[src/rtl/ram_arbiter.sv]
// Arbitrates one single-port RAM between the MEM-stage data port (D) and
// instruction fetch (I). One transaction at a time, all outputs registered.
module ram_arbiter #(
  parameter int MAX_D_STREAK = 4,
  parameter int TIMEOUT      = 255,
  parameter int CNT_W        = 8
) (
  input  logic        clk,
  input  logic        rst,
  input  logic        d_ce,
  input  logic        d_we,
  input  logic [31:0] d_addr,
  input  logic [31:0] d_wdata,
  input  logic [3:0]  d_sel,
  output logic [31:0] d_rdata,
  output logic        d_busy,
  output logic        d_done,
  input  logic        i_ce,
  input  logic [31:0] i_addr,
  output logic [31:0] i_rdata,
  output logic        i_busy,
  output logic        i_done,
  output logic        mem_req,
  output logic        mem_we,
  output logic [31:0] mem_addr,
  output logic [31:0] mem_wdata,
  output logic [3:0]  mem_sel,
  input  logic        mem_ack,
  input  logic [31:0] mem_rdata,
  output logic        bus_err
);

  localparam int STREAK_W = $clog2(MAX_D_STREAK + 1);
  localparam logic [STREAK_W-1:0] STREAK_MAX = STREAK_W'(MAX_D_STREAK);
  localparam logic [CNT_W-1:0]    TMO_LAST   = CNT_W'(TIMEOUT - 1);

  typedef enum logic [2:0] {
    IDLE   = 3'd0,
    BUS_D  = 3'd1,
    BUS_I  = 3'd2,
    DONE_D = 3'd3,
    DONE_I = 3'd4
  } state_t;

  state_t              state;
  logic [STREAK_W-1:0] streak;
  logic [CNT_W-1:0]    tmo_cnt;

  // Handshake: a port issues by holding x_ce while x_busy=0 and keeps x_ce high
  // until it sees the single-cycle x_done; x_rdata is valid on that pulse.
  // RAM side: mem_req and mem_* stay stable until a one-cycle mem_ack.
  always_ff @(posedge clk) begin
    if (rst) begin
      state     <= IDLE;
      streak    <= '0;
      tmo_cnt   <= '0;
      d_rdata   <= '0;
      d_busy    <= 1'b0;
      d_done    <= 1'b0;
      i_rdata   <= '0;
      i_busy    <= 1'b0;
      i_done    <= 1'b0;
      mem_req   <= 1'b0;
      mem_we    <= 1'b0;
      mem_addr  <= '0;
      mem_wdata <= '0;
      mem_sel   <= '0;
      bus_err   <= 1'b0;
    end else begin
      d_done  <= 1'b0;
      i_done  <= 1'b0;
      bus_err <= 1'b0;
      case (state)
        IDLE: begin
          tmo_cnt <= '0;
          if (d_ce && !(i_ce && streak == STREAK_MAX)) begin
            state     <= BUS_D;
            mem_req   <= 1'b1;
            mem_we    <= d_we;
            mem_addr  <= d_addr;
            mem_wdata <= d_wdata;
            mem_sel   <= d_sel;
            d_busy    <= 1'b1;
            i_busy    <= 1'b1;
            // Streak only counts D grants that made a pending fetch wait.
            if (!i_ce)
              streak <= '0;
            else if (streak != STREAK_MAX)
              streak <= streak + 1'b1;
          end else if (i_ce) begin
            state     <= BUS_I;
            mem_req   <= 1'b1;
            mem_we    <= 1'b0;
            mem_addr  <= i_addr;
            mem_wdata <= '0;
            mem_sel   <= 4'b1111;
            d_busy    <= 1'b1;
            i_busy    <= 1'b1;
            streak    <= '0;
          end
        end
        BUS_D, BUS_I: begin
          if (mem_ack || tmo_cnt == TMO_LAST) begin
            mem_req <= 1'b0;
            bus_err <= !mem_ack;
            if (state == BUS_D) begin
              state   <= DONE_D;
              d_done  <= 1'b1;
              d_busy  <= 1'b0;
              d_rdata <= (mem_ack && !mem_we) ? mem_rdata : '0;
            end else begin
              state   <= DONE_I;
              i_done  <= 1'b1;
              i_busy  <= 1'b0;
              i_rdata <= mem_ack ? mem_rdata : '0;
            end
          end else begin
            tmo_cnt <= tmo_cnt + 1'b1;
          end
        end
        DONE_D, DONE_I: begin
          // No grant here: the finishing requester's ce is still high.
          state  <= IDLE;
          d_busy <= 1'b0;
          i_busy <= 1'b0;
        end
        default: state <= IDLE;
      endcase
    end
  end

endmodule

[config.mk]
export PLATFORM = ihp-sg13g2
export DESIGN_NAME = ram_arbiter
export DESIGN_NICKNAME = d
export VERILOG_FILES = /design/src/rtl/ram_arbiter.sv
export SDC_FILE = /design/constraint.sdc
export NUM_CORES = 1
export LEC_CHECK = 0
export BUFFER_PORTS_ARGS = -buffer_cell sg13g2_buf_2
export CORE_UTILIZATION = 46
export DETAILED_ROUTE_END_ITERATION = 7
export PLACE_DENSITY_LB_ADDON = 0.08
export SLEW_MARGIN = 40
export SYNTH_ARGS = -nofsm -noshare
export SYNTH_HDL_FRONTEND = slang
export SYNTH_SLANG_ARGS = --single-unit
[constraint.sdc]
create_clock -name clk -period 1 [get_ports clk]
set_input_delay 0.2 -clock clk [delete_from_list [all_inputs] [get_ports clk]]
set_output_delay 0.2 -clock clk [all_outputs]
set_load 0.05 [all_outputs]
==> Word level (Yosys, flattened, before mapping) <==
Cells that the tools add are included.
{ "totals": {"regBits": 153, "in_bits": 138, "output_inout_bits": 139, "word_cells": 89} }
{ "classes": {"add_sub_neg": 2, "eq_ne": 13, "mux": 33, "n_bitwise": 3, "reduce_logical": 23} }
{ "ops": {"columns": ["op", "n"], "rows": [
  ["32-bit 2-to-1 mux", 6],
  ["3-bit 2-to-1 mux", 8],
  ["8-bit one-hot mux with 2 select lines", 1],
  ["3-bit AND reduction", 4],
  ["1-bit 2-to-1 mux", 11],
  ["8-bit by 1-bit adder with 8-bit output (second input constant)", 1],
  ["8-bit == test (second input constant)", 1],
  ["4-bit 2-to-1 mux", 2],
  ["8-bit 2-to-1 mux", 1],
  ["2-bit != test (second input constant)", 4],
  ["4-bit AND reduction", 2],
  ["3-bit by 2-bit == test with 1-bit output (second input constant)", 2],
  ["3-bit == test (second input constant)", 2],
  ["3-bit != test (second input constant)", 2],
  ["1-bit one-hot mux with 3 select lines", 2],
  ["3-bit one-hot mux with 2 select lines", 1],
  ["2-bit AND reduction", 3],
  ["2-bit nonzero test", 2],
  ["2-bit OR reduction", 2],
  ["3-bit by 1-bit adder with 3-bit output (second input constant)", 1],
  ["3-bit by 1-bit == test with 1-bit output (second input constant)", 1],
  ["1-bit logical AND", 3],
  ["1-bit zero test", 3],
  ["3-bit zero test", 1],
  ["6 further kinds", 8]
]} }

==> Longest topological paths before layout <==
Gate-level depths: netlist (run 1).
{ "logic_depth": {"depth_word": 6, "depth_mapped": 8, "mapped_depth_nobuf": 4} }

==> Worst setup path before layout (run 1) <==
No wires, ideal clock.
{ "synth_path": {"path_kind": "flip-flop to flip-flop", "from": "register state[0]", "to": "register mem_wdata[10]", "setup_time_ns": 0.126, "t_arrival_ns": 0.915, "required_time_ns": 0.874, "setup_slack_ns": -0.041, "stages_incl_launch_ff": 9, "path_buffers": 4, "synth_period_minus_slack_ns": 1.041, "cell_sequence": "dfrbpq_1 > buf_8 > nor3_2 > and2_1 > buf_2 > nand3_1 > buf_4 > buf_8 > o21ai_1"} }
{ "synth_via": {"elab_chain_cells": 2} }
{ "synth_rtl": {"columns": ["element", "line_no", "text"], "rows": [
  ["from (decl)", "45", "state_t state;"],
  ["from (signal assigned)", "54", "state <= IDLE;"],
  ["from (signal assigned)", "77", "state <= BUS_D;"],
  ["from (signal assigned)", "91", "state <= BUS_I;"],
  ["3-bit zero test", "73", "case (state)"],
  ["2-bit AND reduction (no source line)", null, null],
  ["to (signal assigned)", "81", "mem_wdata <= d_wdata;"],
  ["to (decl)", "26", "output logic [31:0] mem_wdata,"]
]} }
Every way passes these cells.
A chain may end at the register's enable or synchronous reset.

==> Worst setup path after layout (run 1) <==
{ "layout_path": {"from": "register tmo_cnt[2]", "to": "register i_rdata[11]"} }
{ "layout_via": {"elab_chain_cells": 3} }
{ "layout_rtl": {"columns": ["element", "line_no", "text"], "rows": [
  ["from (decl)", "47", "logic [CNT_W-1:0] tmo_cnt;"],
  ["from (signal assigned)", "118", "tmo_cnt <= tmo_cnt + 1'b1;"],
  ["8-bit == test", "103", "if (mem_ack || tmo_cnt == TMO_LAST) begin"],
  ["1-bit logical OR", "103", null],
  ["3-bit AND reduction (no source line)", null, null],
  ["to (signal assigned)", "115", "i_rdata <= mem_ack ? mem_rdata : '0;"],
  ["to (decl)", "20", "output logic [31:0] i_rdata,"]
]} }
Every way passes these cells.

==> impl_metrics.env, run 1 <==
export IMPL_status="finished with violations"
export IMPL_violations="max-fanout violations, negative setup slack"
export IMPL_synth_cells=782
export IMPL_ir_worst_vdd_uv=23100
export IMPL_globalplace_congestion=0.573
export IMPL_post_drt_wl_per_cell_um=23.4
export IMPL_min_path_type="input pin to register"
export IMPL_cp_common_cell="buf_4"
export IMPL_dr_first_iter_drc_count=277
export IMPL_synth_top_cell_by_area="dfrbpq_1"
export IMPL_die_area_um2=41600
export IMPL_rows=44
export IMPL_grt_max_degree=17
export IMPL_dp_cells=1273
export IMPL_cts_root_buf="buf_8"
export IMPL_antenna_found_initial=0
export IMPL_die_h_um=204
export IMPL_swShare_pct=20.8
export IMPL_start_util_pct=46.9
export IMPL_reg2regPathDepth=7
export IMPL_critPathMaxFanout=8
export IMPL_grt_remaining_overflow=0
export IMPL_hold_violations=0
export IMPL_area_growth_pct=62.2
export IMPL_ys_seq_area_share_pct=57.0
export IMPL_endpoint="i_rdata[11]"
export IMPL_vias=7034
export IMPL_max_slew_margin_pct=90.7
export IMPL_synthesis_area_um2=13100
export IMPL_io_pins=277
export IMPL_p_sw_w=0.00394
export IMPL_holdCritStartpoint="d_wdata[15]"
export IMPL_slew_violations=0
export IMPL_power_density_nw_per_um2=891
export IMPL_fin_util_pct=76.1
export IMPL_cts_tree="done"
export IMPL_clockBufferDepth=3
export IMPL_synth_most_common_cell="dfrbpq_1"
export IMPL_multiInputGateArea_um2=4530
export IMPL_max_freq_mhz=911
export IMPL_cts_htree_levels=5
export IMPL_slowest_stage="dfrbpq_1"
export IMPL_maxCapViolCount=0
export IMPL_port_buffers=276
export IMPL_place_ws_ns=-0.170
export IMPL_worst_r2r_setup_slack_ns=-0.1
export IMPL_path_cells="and4_1 > nand4_1 > buf_4 > buf_4 > buf_8 > nand3_1 > a21oi_1"
export IMPL_min_period_ns=1.10
export IMPL_p_int_w=0.0150
export IMPL_placed_cell_area_um2=17800
export IMPL_reg2reg_to="i_rdata[11]"
export IMPL_critPathRequiredTime_ns=1.24
export IMPL_ys_seq_elements=153
export IMPL_drive_gt1_share_pct=31.3
export IMPL_antenna_left=0
export IMPL_seqCellArea_um2=7500
export IMPL_end_kind="register"
export IMPL_syn_avg_cell_area_um2=16.8
export IMPL_layout_cells_non_filler=1405
export IMPL_grt_usage_pct=10.1
export IMPL_setup_worst_path_start_class="register"
export IMPL_final_area_um2=21300
export IMPL_path_clk_slew_ns=0.03
export IMPL_nNetsFinal=1538
export IMPL_cts_made_buffers=49
export IMPL_fin_crit_sh_pct=110
export IMPL_power_frac_comb_pct=16.3
export IMPL_r2r_start="tmo_cnt[2]"
export IMPL_synthTopCellsByCount="dfrbpq_1 (153), o21ai_1 (110), nand2_1 (106), inv_1 (103), a21oi_1 (80)"
export IMPL_nWellTaps=0
export IMPL_first_pass_iters=4
export IMPL_coreArea_um2=28000
export IMPL_setup_slack_ns=-0.0982
export IMPL_crit_start="tmo_cnt[2]"
export IMPL_hpwlAfterDp_um=24400
export IMPL_setup_violations=104
export IMPL_drc=0
export IMPL_synth_top_cell_area_share_pct=57.0
export IMPL_finalWirelength_um=32900
export IMPL_die_w_um=204
export IMPL_cts_sinks=153
export IMPL_p_leak_nw=630
export IMPL_clock_skew_ns=0.00908
export IMPL_nFillCells=1157
export IMPL_critical_path_class="register to register"
export IMPL_p_seq_share_pct=47.8
export IMPL_max_stage_delay_ns=0.19
export IMPL_grt_pass1_vias=7282
export IMPL_yosys_warnings=1
export IMPL_via_per_inst=5.01
export IMPL_drv_fanout=1
export IMPL_grt_pass1_wl_um=48900
export IMPL_pwr_share_clk_pct=36.0
export IMPL_clock_latency_ns=0.37
export IMPL_synthTopCellsByArea="dfrbpq_1 (57%), o21ai_1 (7.6%), nand2_1 (5.9%)"
export IMPL_yosysUniqueCellTypes=30
export IMPL_crit_arrival_ns=1.34
export IMPL_tightest_slew_ns=0.234
export IMPL_synth_ff_type="dfrbpq_1"
export IMPL_diodes=0
export IMPL_grt_setup_unrepaired="true"
[worst max-delay path: cells and delay by family, from the launching register on]
family | cells | cell delay (ns)
buffers and inverters | 3 | 0.32
AND/OR/NAND/NOR | 3 | 0.37
AO/OA/AOI/OAI | 1 | 0.09
flip-flops | 1 | 0.19
[routing by layer]
layer	track usage (%)	wire, um	share of wire [%]
Metal5	0	0	0
Metal4	0.0107	460	1.4
Metal3	15.6	13700	42
Metal2	25.9	18700	57
[flip-flops by register name (all words and copies together) (netlist names), 3 cells and up]
register / flops
tmo_cnt: 8
mem_addr: 32
d_rdata: 32
mem_wdata: 32
i_rdata: 32
streak: 3
state: 3
mem_sel: 4
[area by class of cell]
cell class | count | share of cell area (%)
clock buffers | 49 | 7.06
repair buffers | 479 | 28.5
inverters | 103 | 2.63
clock inverters | 7 | 0.179
tie cells | 153 | 5.21
multi-input cells | 461 | 21.2
flip-flops and latches | 153 | 35.2
[logic make-up (layout without fill, tap and decap cells)]
group | Yosys count | count (layout) | share of synthesized area (%)
compound gates | 231 | 231 | 16.6
simple gates | 195 | 195 | 12.5
mux | 32 | 32 | 4.42
buf+inv | 167 | 638 | 9.07
xor+xnor | 3 | 3 | 0.331
other cells | 1 | 153 | 0.0552
flops | 153 | 153 | 57.0
[cell usage in the layout, fill, tap and decap left out, types with 4 or more instances in the layout]
master and count:
nor2_1 8, nand2b_1 7, dfrbpq_1 150, or3_1 5, a22oi_1 33, nand2_1 105
nand3_1 35, or2_1 5, o21ai_1 110, tiehi 153, inv_1 110, a21oi_2 8
buf_2 291, a21o_1 6, dlygate4sd3_1 52, buf_4 6, nor3_1 6, mux2_1 32
buf_8 84, nand3b_1 4, buf_16 35, nor3_2 5, buf_1 60, a21oi_1 73
[per-stage QoR]
step	setup TNS (ns)	hold slack [ns]	total power, W
2_1_floorplan	-2.00	0.281	0.0106
3_3_place_gp	-9.89	0.271	0.0117
3_5_place_dp	-13.02	0.278	0.0117
4_1_cts	-1.17	0.000143	0.0187
5_1_grt	-11.39	0.00139	0.0196
6_report	-5.09	0.0107	0.0190
[power by group through the flow]
stage | Combinational [W] | Sequential, W | Clock [W]
2_1_floorplan | 0.000803 | 0.00982 | 0
3_3_place_gp | 0.00254 | 0.00912 | 0
3_5_place_dp | 0.00256 | 0.00913 | 0
4_1_cts | 0.00274 | 0.00907 | 0.00691
5_1_grt | 0.00327 | 0.00910 | 0.00722
6_report | 0.00309 | 0.00907 | 0.00683
[worst min path at each step]
| stage | to | depth (start not counted) |
|---|---|---|
| 2_1_floorplan | streak[2] | 2 |
| 3_3_place_gp | mem_wdata[26] | 2 |
| 3_5_place_dp | mem_wdata[30] | 2 |
| 4_1_cts | mem_wdata[1] | 3 |
| 5_1_grt | d_rdata[27] | 3 |
| 6_report | mem_wdata[15] | 3 |
[what timing repair did]
| action | in CTS | in global routing |
|---|---|---|
| hold buffers | 47 | 5 |
| endpoints found under the hold margin | 47 | 5 |
| gates resized for setup | 25 | 78 |
| gates cloned | 0 | 0 |
| pin swaps | 32 | 53 |
| setup buffers | 6 | 19 |
| endpoints found under the setup margin | 138 | 142 |
Power figures use the tool's default switching activity.
==> run 2: changes to the inputs <==
Settings changed: CORE_UTILIZATION 46 to 47, CTS_BUF_LIST set to sg13g2_buf_4 sg13g2_buf_8.
==> run 2 against run 1 <==
Sequential cell count did not move; count of clock-buffer cells in the layout did not move; the run still ends with max-fanout violations, negative setup slack unresolved; die area fell by 1.8%; critical endpoint is now mem_wdata[29].
==> impl_metrics.env, run 2 (synthesis results as in run 1) <==
export IMPL_power_density_nw_per_um2=873
export IMPL_start_util_pct=48.5
export IMPL_violations="max-fanout violations, negative setup slack"
export IMPL_min_path_type="input pin to register"
export IMPL_nWellTaps=0
export IMPL_end_kind="register"
export IMPL_crit_arrival_ns=1.22
export IMPL_cts_hold_fix_buffers=0
export IMPL_setup_violations=51
export IMPL_setup_worst_path_start_class="register"
export IMPL_min_period_ns=1.06
export IMPL_worst_r2r_setup_slack_ns=-0.06
export IMPL_vias=6771
export IMPL_grt_max_degree=17
export IMPL_ir_worst_vdd_uv=15400
export IMPL_rows=43
export IMPL_clock_latency_ns=0.31
export IMPL_nNetsFinal=1484
export IMPL_grt_remaining_overflow=0
export IMPL_dr_first_iter_drc_count=268
export IMPL_max_stage_delay_ns=0.19
export IMPL_power_w=0.0173
export IMPL_hold_slack_ns=0.0660
export IMPL_max_slew_margin_pct=91.9
export IMPL_cts_htree_levels=5
export IMPL_cts_root_buf="buf_8"
export IMPL_cts_sinks=153
export IMPL_path_cells="nor3_2 > and2_2 > nand3_1 > buf_2 > buf_8 > o21ai_1"
export IMPL_final_cell_mix="buf_2 (300), tiehi (153), dfrbpq_1 (151)"
export IMPL_area_growth_pct=50.8
export IMPL_diodes=0
export IMPL_port_buffers=276
export IMPL_dp_cells=1278
export IMPL_antenna_left=0
export IMPL_grt_pass1_vias=7184
export IMPL_critical_path_class="register to register"
export IMPL_finalWirelength_um=32900
export IMPL_wl_metal2_um=16800
export IMPL_clockBufferDepth=3
export IMPL_tightest_slew_ns=0.203
export IMPL_setup_slack_ns=-0.0555
export IMPL_globalplace_congestion=0.607
export IMPL_drc=0
export IMPL_maxCapViolCount=0
export IMPL_coreArea_um2=27100
export IMPL_max_freq_mhz=947
export IMPL_status="finished with violations"
export IMPL_critPathRequiredTime_ns=1.16
export IMPL_path_buf_inv=2
export IMPL_die_w_um=202
export IMPL_grt_pass1_wl_um=49100
export IMPL_die_h_um=202
export IMPL_hpwlAfterDp_um=25900
export IMPL_metal3WireLength_um=15600
export IMPL_layout_cells_non_filler=1351
export IMPL_cts_tree="done"
export IMPL_hold_violations=0
export IMPL_grt_setup_unrepaired="true"
export IMPL_io_pins=277
export IMPL_clock_skew_ns=0.00710
export IMPL_drv_fanout=1
export IMPL_die_area_um2=40900
export IMPL_via_per_inst=5.01
export IMPL_antenna_found_initial=0
export IMPL_wl_metal4_um=601
export IMPL_layout_commonest_cell="buf_2"
export IMPL_critPathMaxFanout=8
export IMPL_p_leak_nw=603
export IMPL_cts_made_buffers=49
export IMPL_drive_gt1_share_pct=33.8
export IMPL_slew_violations=0
export IMPL_fin_crit_sh_pct=106
export IMPL_path_clk_slew_ns=0.03
export IMPL_grt_usage_pct=10.5
export IMPL_slowest_stage="dfrbpq_2"
export IMPL_crit_family="simple AND/OR/NAND/NOR gates"
export IMPL_post_drt_wl_per_cell_um=24.4
export IMPL_first_pass_iters=5
[run 2: cell types whose count changed in the layout (fill, tap and decap cells not counted), sizes merged]
cell	delta
buf	-2
dlygate4sd3	-52
[run 2: cell type report]
class / instances / area (um2)
clock buffers: 49 / 1160
tie cells: 153 / 1110
repair buffers: 425 / 4880
clock inverters: 7 / 38.1
fillers: 1266 / 7250
flip-flops and latches: 153 / 7500
multi-input cells: 461 / 4590
inverters: 103 / 561
[run 2: metal layers]
| layer | share of wire [%] | global-route usage [%] | up-vias |
|---|---|---|---|
| Metal1 | - | - | 3708 |
| Metal2 | 51 | 24.2 | 2971 |
| Metal3 | 47 | 18.1 | 92 |
| Metal4 | 1.8 | 0.237 | 0 |
| Metal5 | 0 | 0 | - |
[run 2: worst register-to-register path: cells and delay by family (launching register included)]
kind | cells | stage delay (ns)
AND/OR/NAND/NOR | 3 | 0.38
buffers and inverters | 2 | 0.22
flip-flops | 1 | 0.19
AO/OA/AOI/OAI | 1 | 0.12
[run 2: power breakdown]
part,switching [W],internal (W)
registers,0.000174,0.00890
logic,0.00166,0.00106
clock network,0.00192,0.00360
total,0.00375,0.0136
[run 2: worst paths after layout]
path                  from             to  depth (start not counted)
max               state[0]  mem_wdata[29]                          6
min            d_wdata[10]  mem_wdata[10]                          3
max reg2reg       state[0]  mem_wdata[29]                          6
min reg2reg  mem_wdata[22]  mem_wdata[22]                          2
[run 2: through the flow]
step,util [%],instance area [um2],setup TNS [ns],worst slack [ns]
CTS,71.2,19300,-1.52,-0.0743
detailed placement,65.6,17800,-12.30,-0.168
floorplan,-,14300,-2.00,-0.0342
global placement,65.6,17800,-9.56,-0.137
finish,73.2,19800,-1.21,-0.0555
global route,73.2,19800,-9.21,-0.122
[run 2: repair_timing]
| action | in CTS | in global routing |
|---|---|---|
| gates resized for setup | 34 | 63 |
| pin swaps | 40 | 39 |
| cloned | 0 | 0 |
| setup buffers | 9 | 11 |
| setup endpoints to repair | 134 | 144 |
==> run 3: changes to the inputs <==
Settings changed: SKIP_LAST_GASP set to 1.
==> run 3 against run 2 <==
The flow still finishes with violations (max-fanout violations, negative setup slack); die area is the same; first-iteration DRC count fell by 1.5%; via count is 0.31% lower; critical path depth is the same; clock skew is essentially flat.
==> impl_metrics.env, run 3 (synthesis results as in run 1) <==
export IMPL_status="finished with violations"
export IMPL_violations="max-fanout violations, negative setup slack"
export IMPL_drive_gt1_share_pct=33.4
export IMPL_port_buffers=276
export IMPL_layout_commonest_cell="buf_2"
export IMPL_crit_start="state[0]"
export IMPL_critPathRequiredTime_ns=1.16
export IMPL_hold_violations=0
export IMPL_vias=6750
export IMPL_cts_sinks=153
export IMPL_rows=43
export IMPL_coreArea_um2=27100
export IMPL_clockBufferDepth=3
export IMPL_drv_fanout=1
export IMPL_post_drt_wl_per_cell_um=24.3
export IMPL_max_slew_margin_pct=91.6
export IMPL_setup_slack_ns=-0.0531
export IMPL_place_ws_ns=-0.168
export IMPL_antenna_left=0
export IMPL_fin_crit_sh_pct=105
export IMPL_cts_made_buffers=49
export IMPL_layout_cells_non_filler=1351
export IMPL_via_per_inst=5.00
export IMPL_power_frac_comb_pct=15.6
export IMPL_reg2regPathDepth=6
export IMPL_fin_util_pct=73.1
export IMPL_nNetsFinal=1484
export IMPL_power_density_nw_per_um2=874
export IMPL_ir_worst_vdd_uv=15400
export IMPL_clock_skew_ns=0.00662
export IMPL_die_h_um=202
export IMPL_drc=0
export IMPL_grt_pass1_wl_um=49100
export IMPL_grt_pass1_vias=7185
export IMPL_min_path_cells=3
export IMPL_cts_tree="done"
export IMPL_nFillCells=1266
export IMPL_cts_root_buf="buf_8"
export IMPL_setup_worst_path_start_class="register"
export IMPL_max_freq_mhz=950
export IMPL_grt_usage_pct=10.5
export IMPL_setup_violations=48
export IMPL_slew_violations=0
export IMPL_final_cell_mix="buf_2 (300), tiehi (153), dfrbpq_1 (151)"
export IMPL_swShare_pct=21.6
export IMPL_io_pins=277
export IMPL_antenna_found_initial=0
export IMPL_finalWirelength_um=32800
export IMPL_path_clk_slew_ns=0.03
export IMPL_dr_first_iter_drc_count=264
export IMPL_area_growth_pct=50.6
export IMPL_min_period_ns=1.05
export IMPL_r2r_start="state[0]"
export IMPL_globalplace_congestion=0.607
export IMPL_p_leak_nw=605
export IMPL_end_kind="register"
export IMPL_critical_path_class="register to register"
export IMPL_maxCapViolCount=0
export IMPL_min_path_type="input pin to register"
export IMPL_placed_cell_area_um2=17800
export IMPL_start_util_pct=48.5
export IMPL_power_w=0.0173
export IMPL_crit_arrival_ns=1.21
export IMPL_dp_cells=1278
export IMPL_cts_htree_levels=5
export IMPL_p_int_w=0.0136
export IMPL_clock_latency_ns=0.31
export IMPL_die_area_um2=40900
export IMPL_nWellTaps=0
export IMPL_grt_setup_unrepaired="true"
export IMPL_grt_remaining_overflow=0
export IMPL_p_sw_w=0.00374
export IMPL_critPathMaxFanout=6
export IMPL_tightest_slew_ns=0.212
export IMPL_pwr_share_clk_pct=31.9
export IMPL_diodes=0
export IMPL_grt_max_degree=17
export IMPL_first_pass_iters=4
export IMPL_final_area_um2=19800
export IMPL_p_seq_share_pct=52.4
export IMPL_die_w_um=202
export IMPL_hpwlAfterDp_um=25900
export IMPL_holdCritStartpoint="d_wdata[10]"
## run 3: power by group through the flow
stage          logic, W  registers (W)  clock network (W)
2_1_floorplan  0.000803        0.00982                  0
4_1_cts         0.00257        0.00907            0.00557
3_3_place_gp    0.00250        0.00912                  0
6_report        0.00270        0.00907            0.00553
5_1_grt         0.00289        0.00910            0.00585
3_5_place_dp    0.00252        0.00913                  0
## run 3: repair_timing
item,4_1_cts,5_1_grt
hold buffers,0,0
pin swaps,39,35
setup buffers,9,11
endpoints found under the setup margin,134,144
endpoints found under the hold margin,0,0
resized for setup,34,58
## run 3: routing by layer
metal	global-route usage, %	wire [um]
Metal2	24.2	16700
Metal3	18.1	15500
Metal4	0.237	608
Metal5	0	8
## run 3: through the flow
stage,hold WS (ns),setup TNS (ns)
floorplan,0.281,-2.00
global placement,0.272,-9.56
detailed placement,0.276,-12.30
CTS,0.0486,-1.52
global route,0.0469,-9.26
finish,0.0674,-1.24
## run 3: cell type report
| class | count | area [um2] | share of cell area (%) |
|---|---|---|---|
| inverters | 103 | 561 | 2.83 |
| clock buffers | 49 | 1160 | 5.84 |
| clock inverters | 7 | 38.1 | 0.192 |
| multi-input cells | 461 | 4560 | 23.0 |
| tie cells | 153 | 1110 | 5.61 |
| flip-flops and latches | 153 | 7500 | 37.9 |
| repair buffers | 425 | 4880 | 24.6 |
## run 3: worst max-delay path, cell delays in order (launching register included)
cell and delay (ns):
dfrbpq_2 0.19, nor3_2 0.12, and2_2 0.15, nand3_1 0.11, buf_4 0.13, buf_4 0.10, o21ai_1 0.11
## run 3: final timing paths
| check | end | slack (ns) |
|---|---|---|
| worst max-delay path | mem_wdata[15] | -0.05 |
| worst min-delay path | mem_wdata[10] | 0.07 |
| worst max register to register | mem_wdata[15] | -0.05 |
| worst min register to register | mem_wdata[22] | 0.28 |
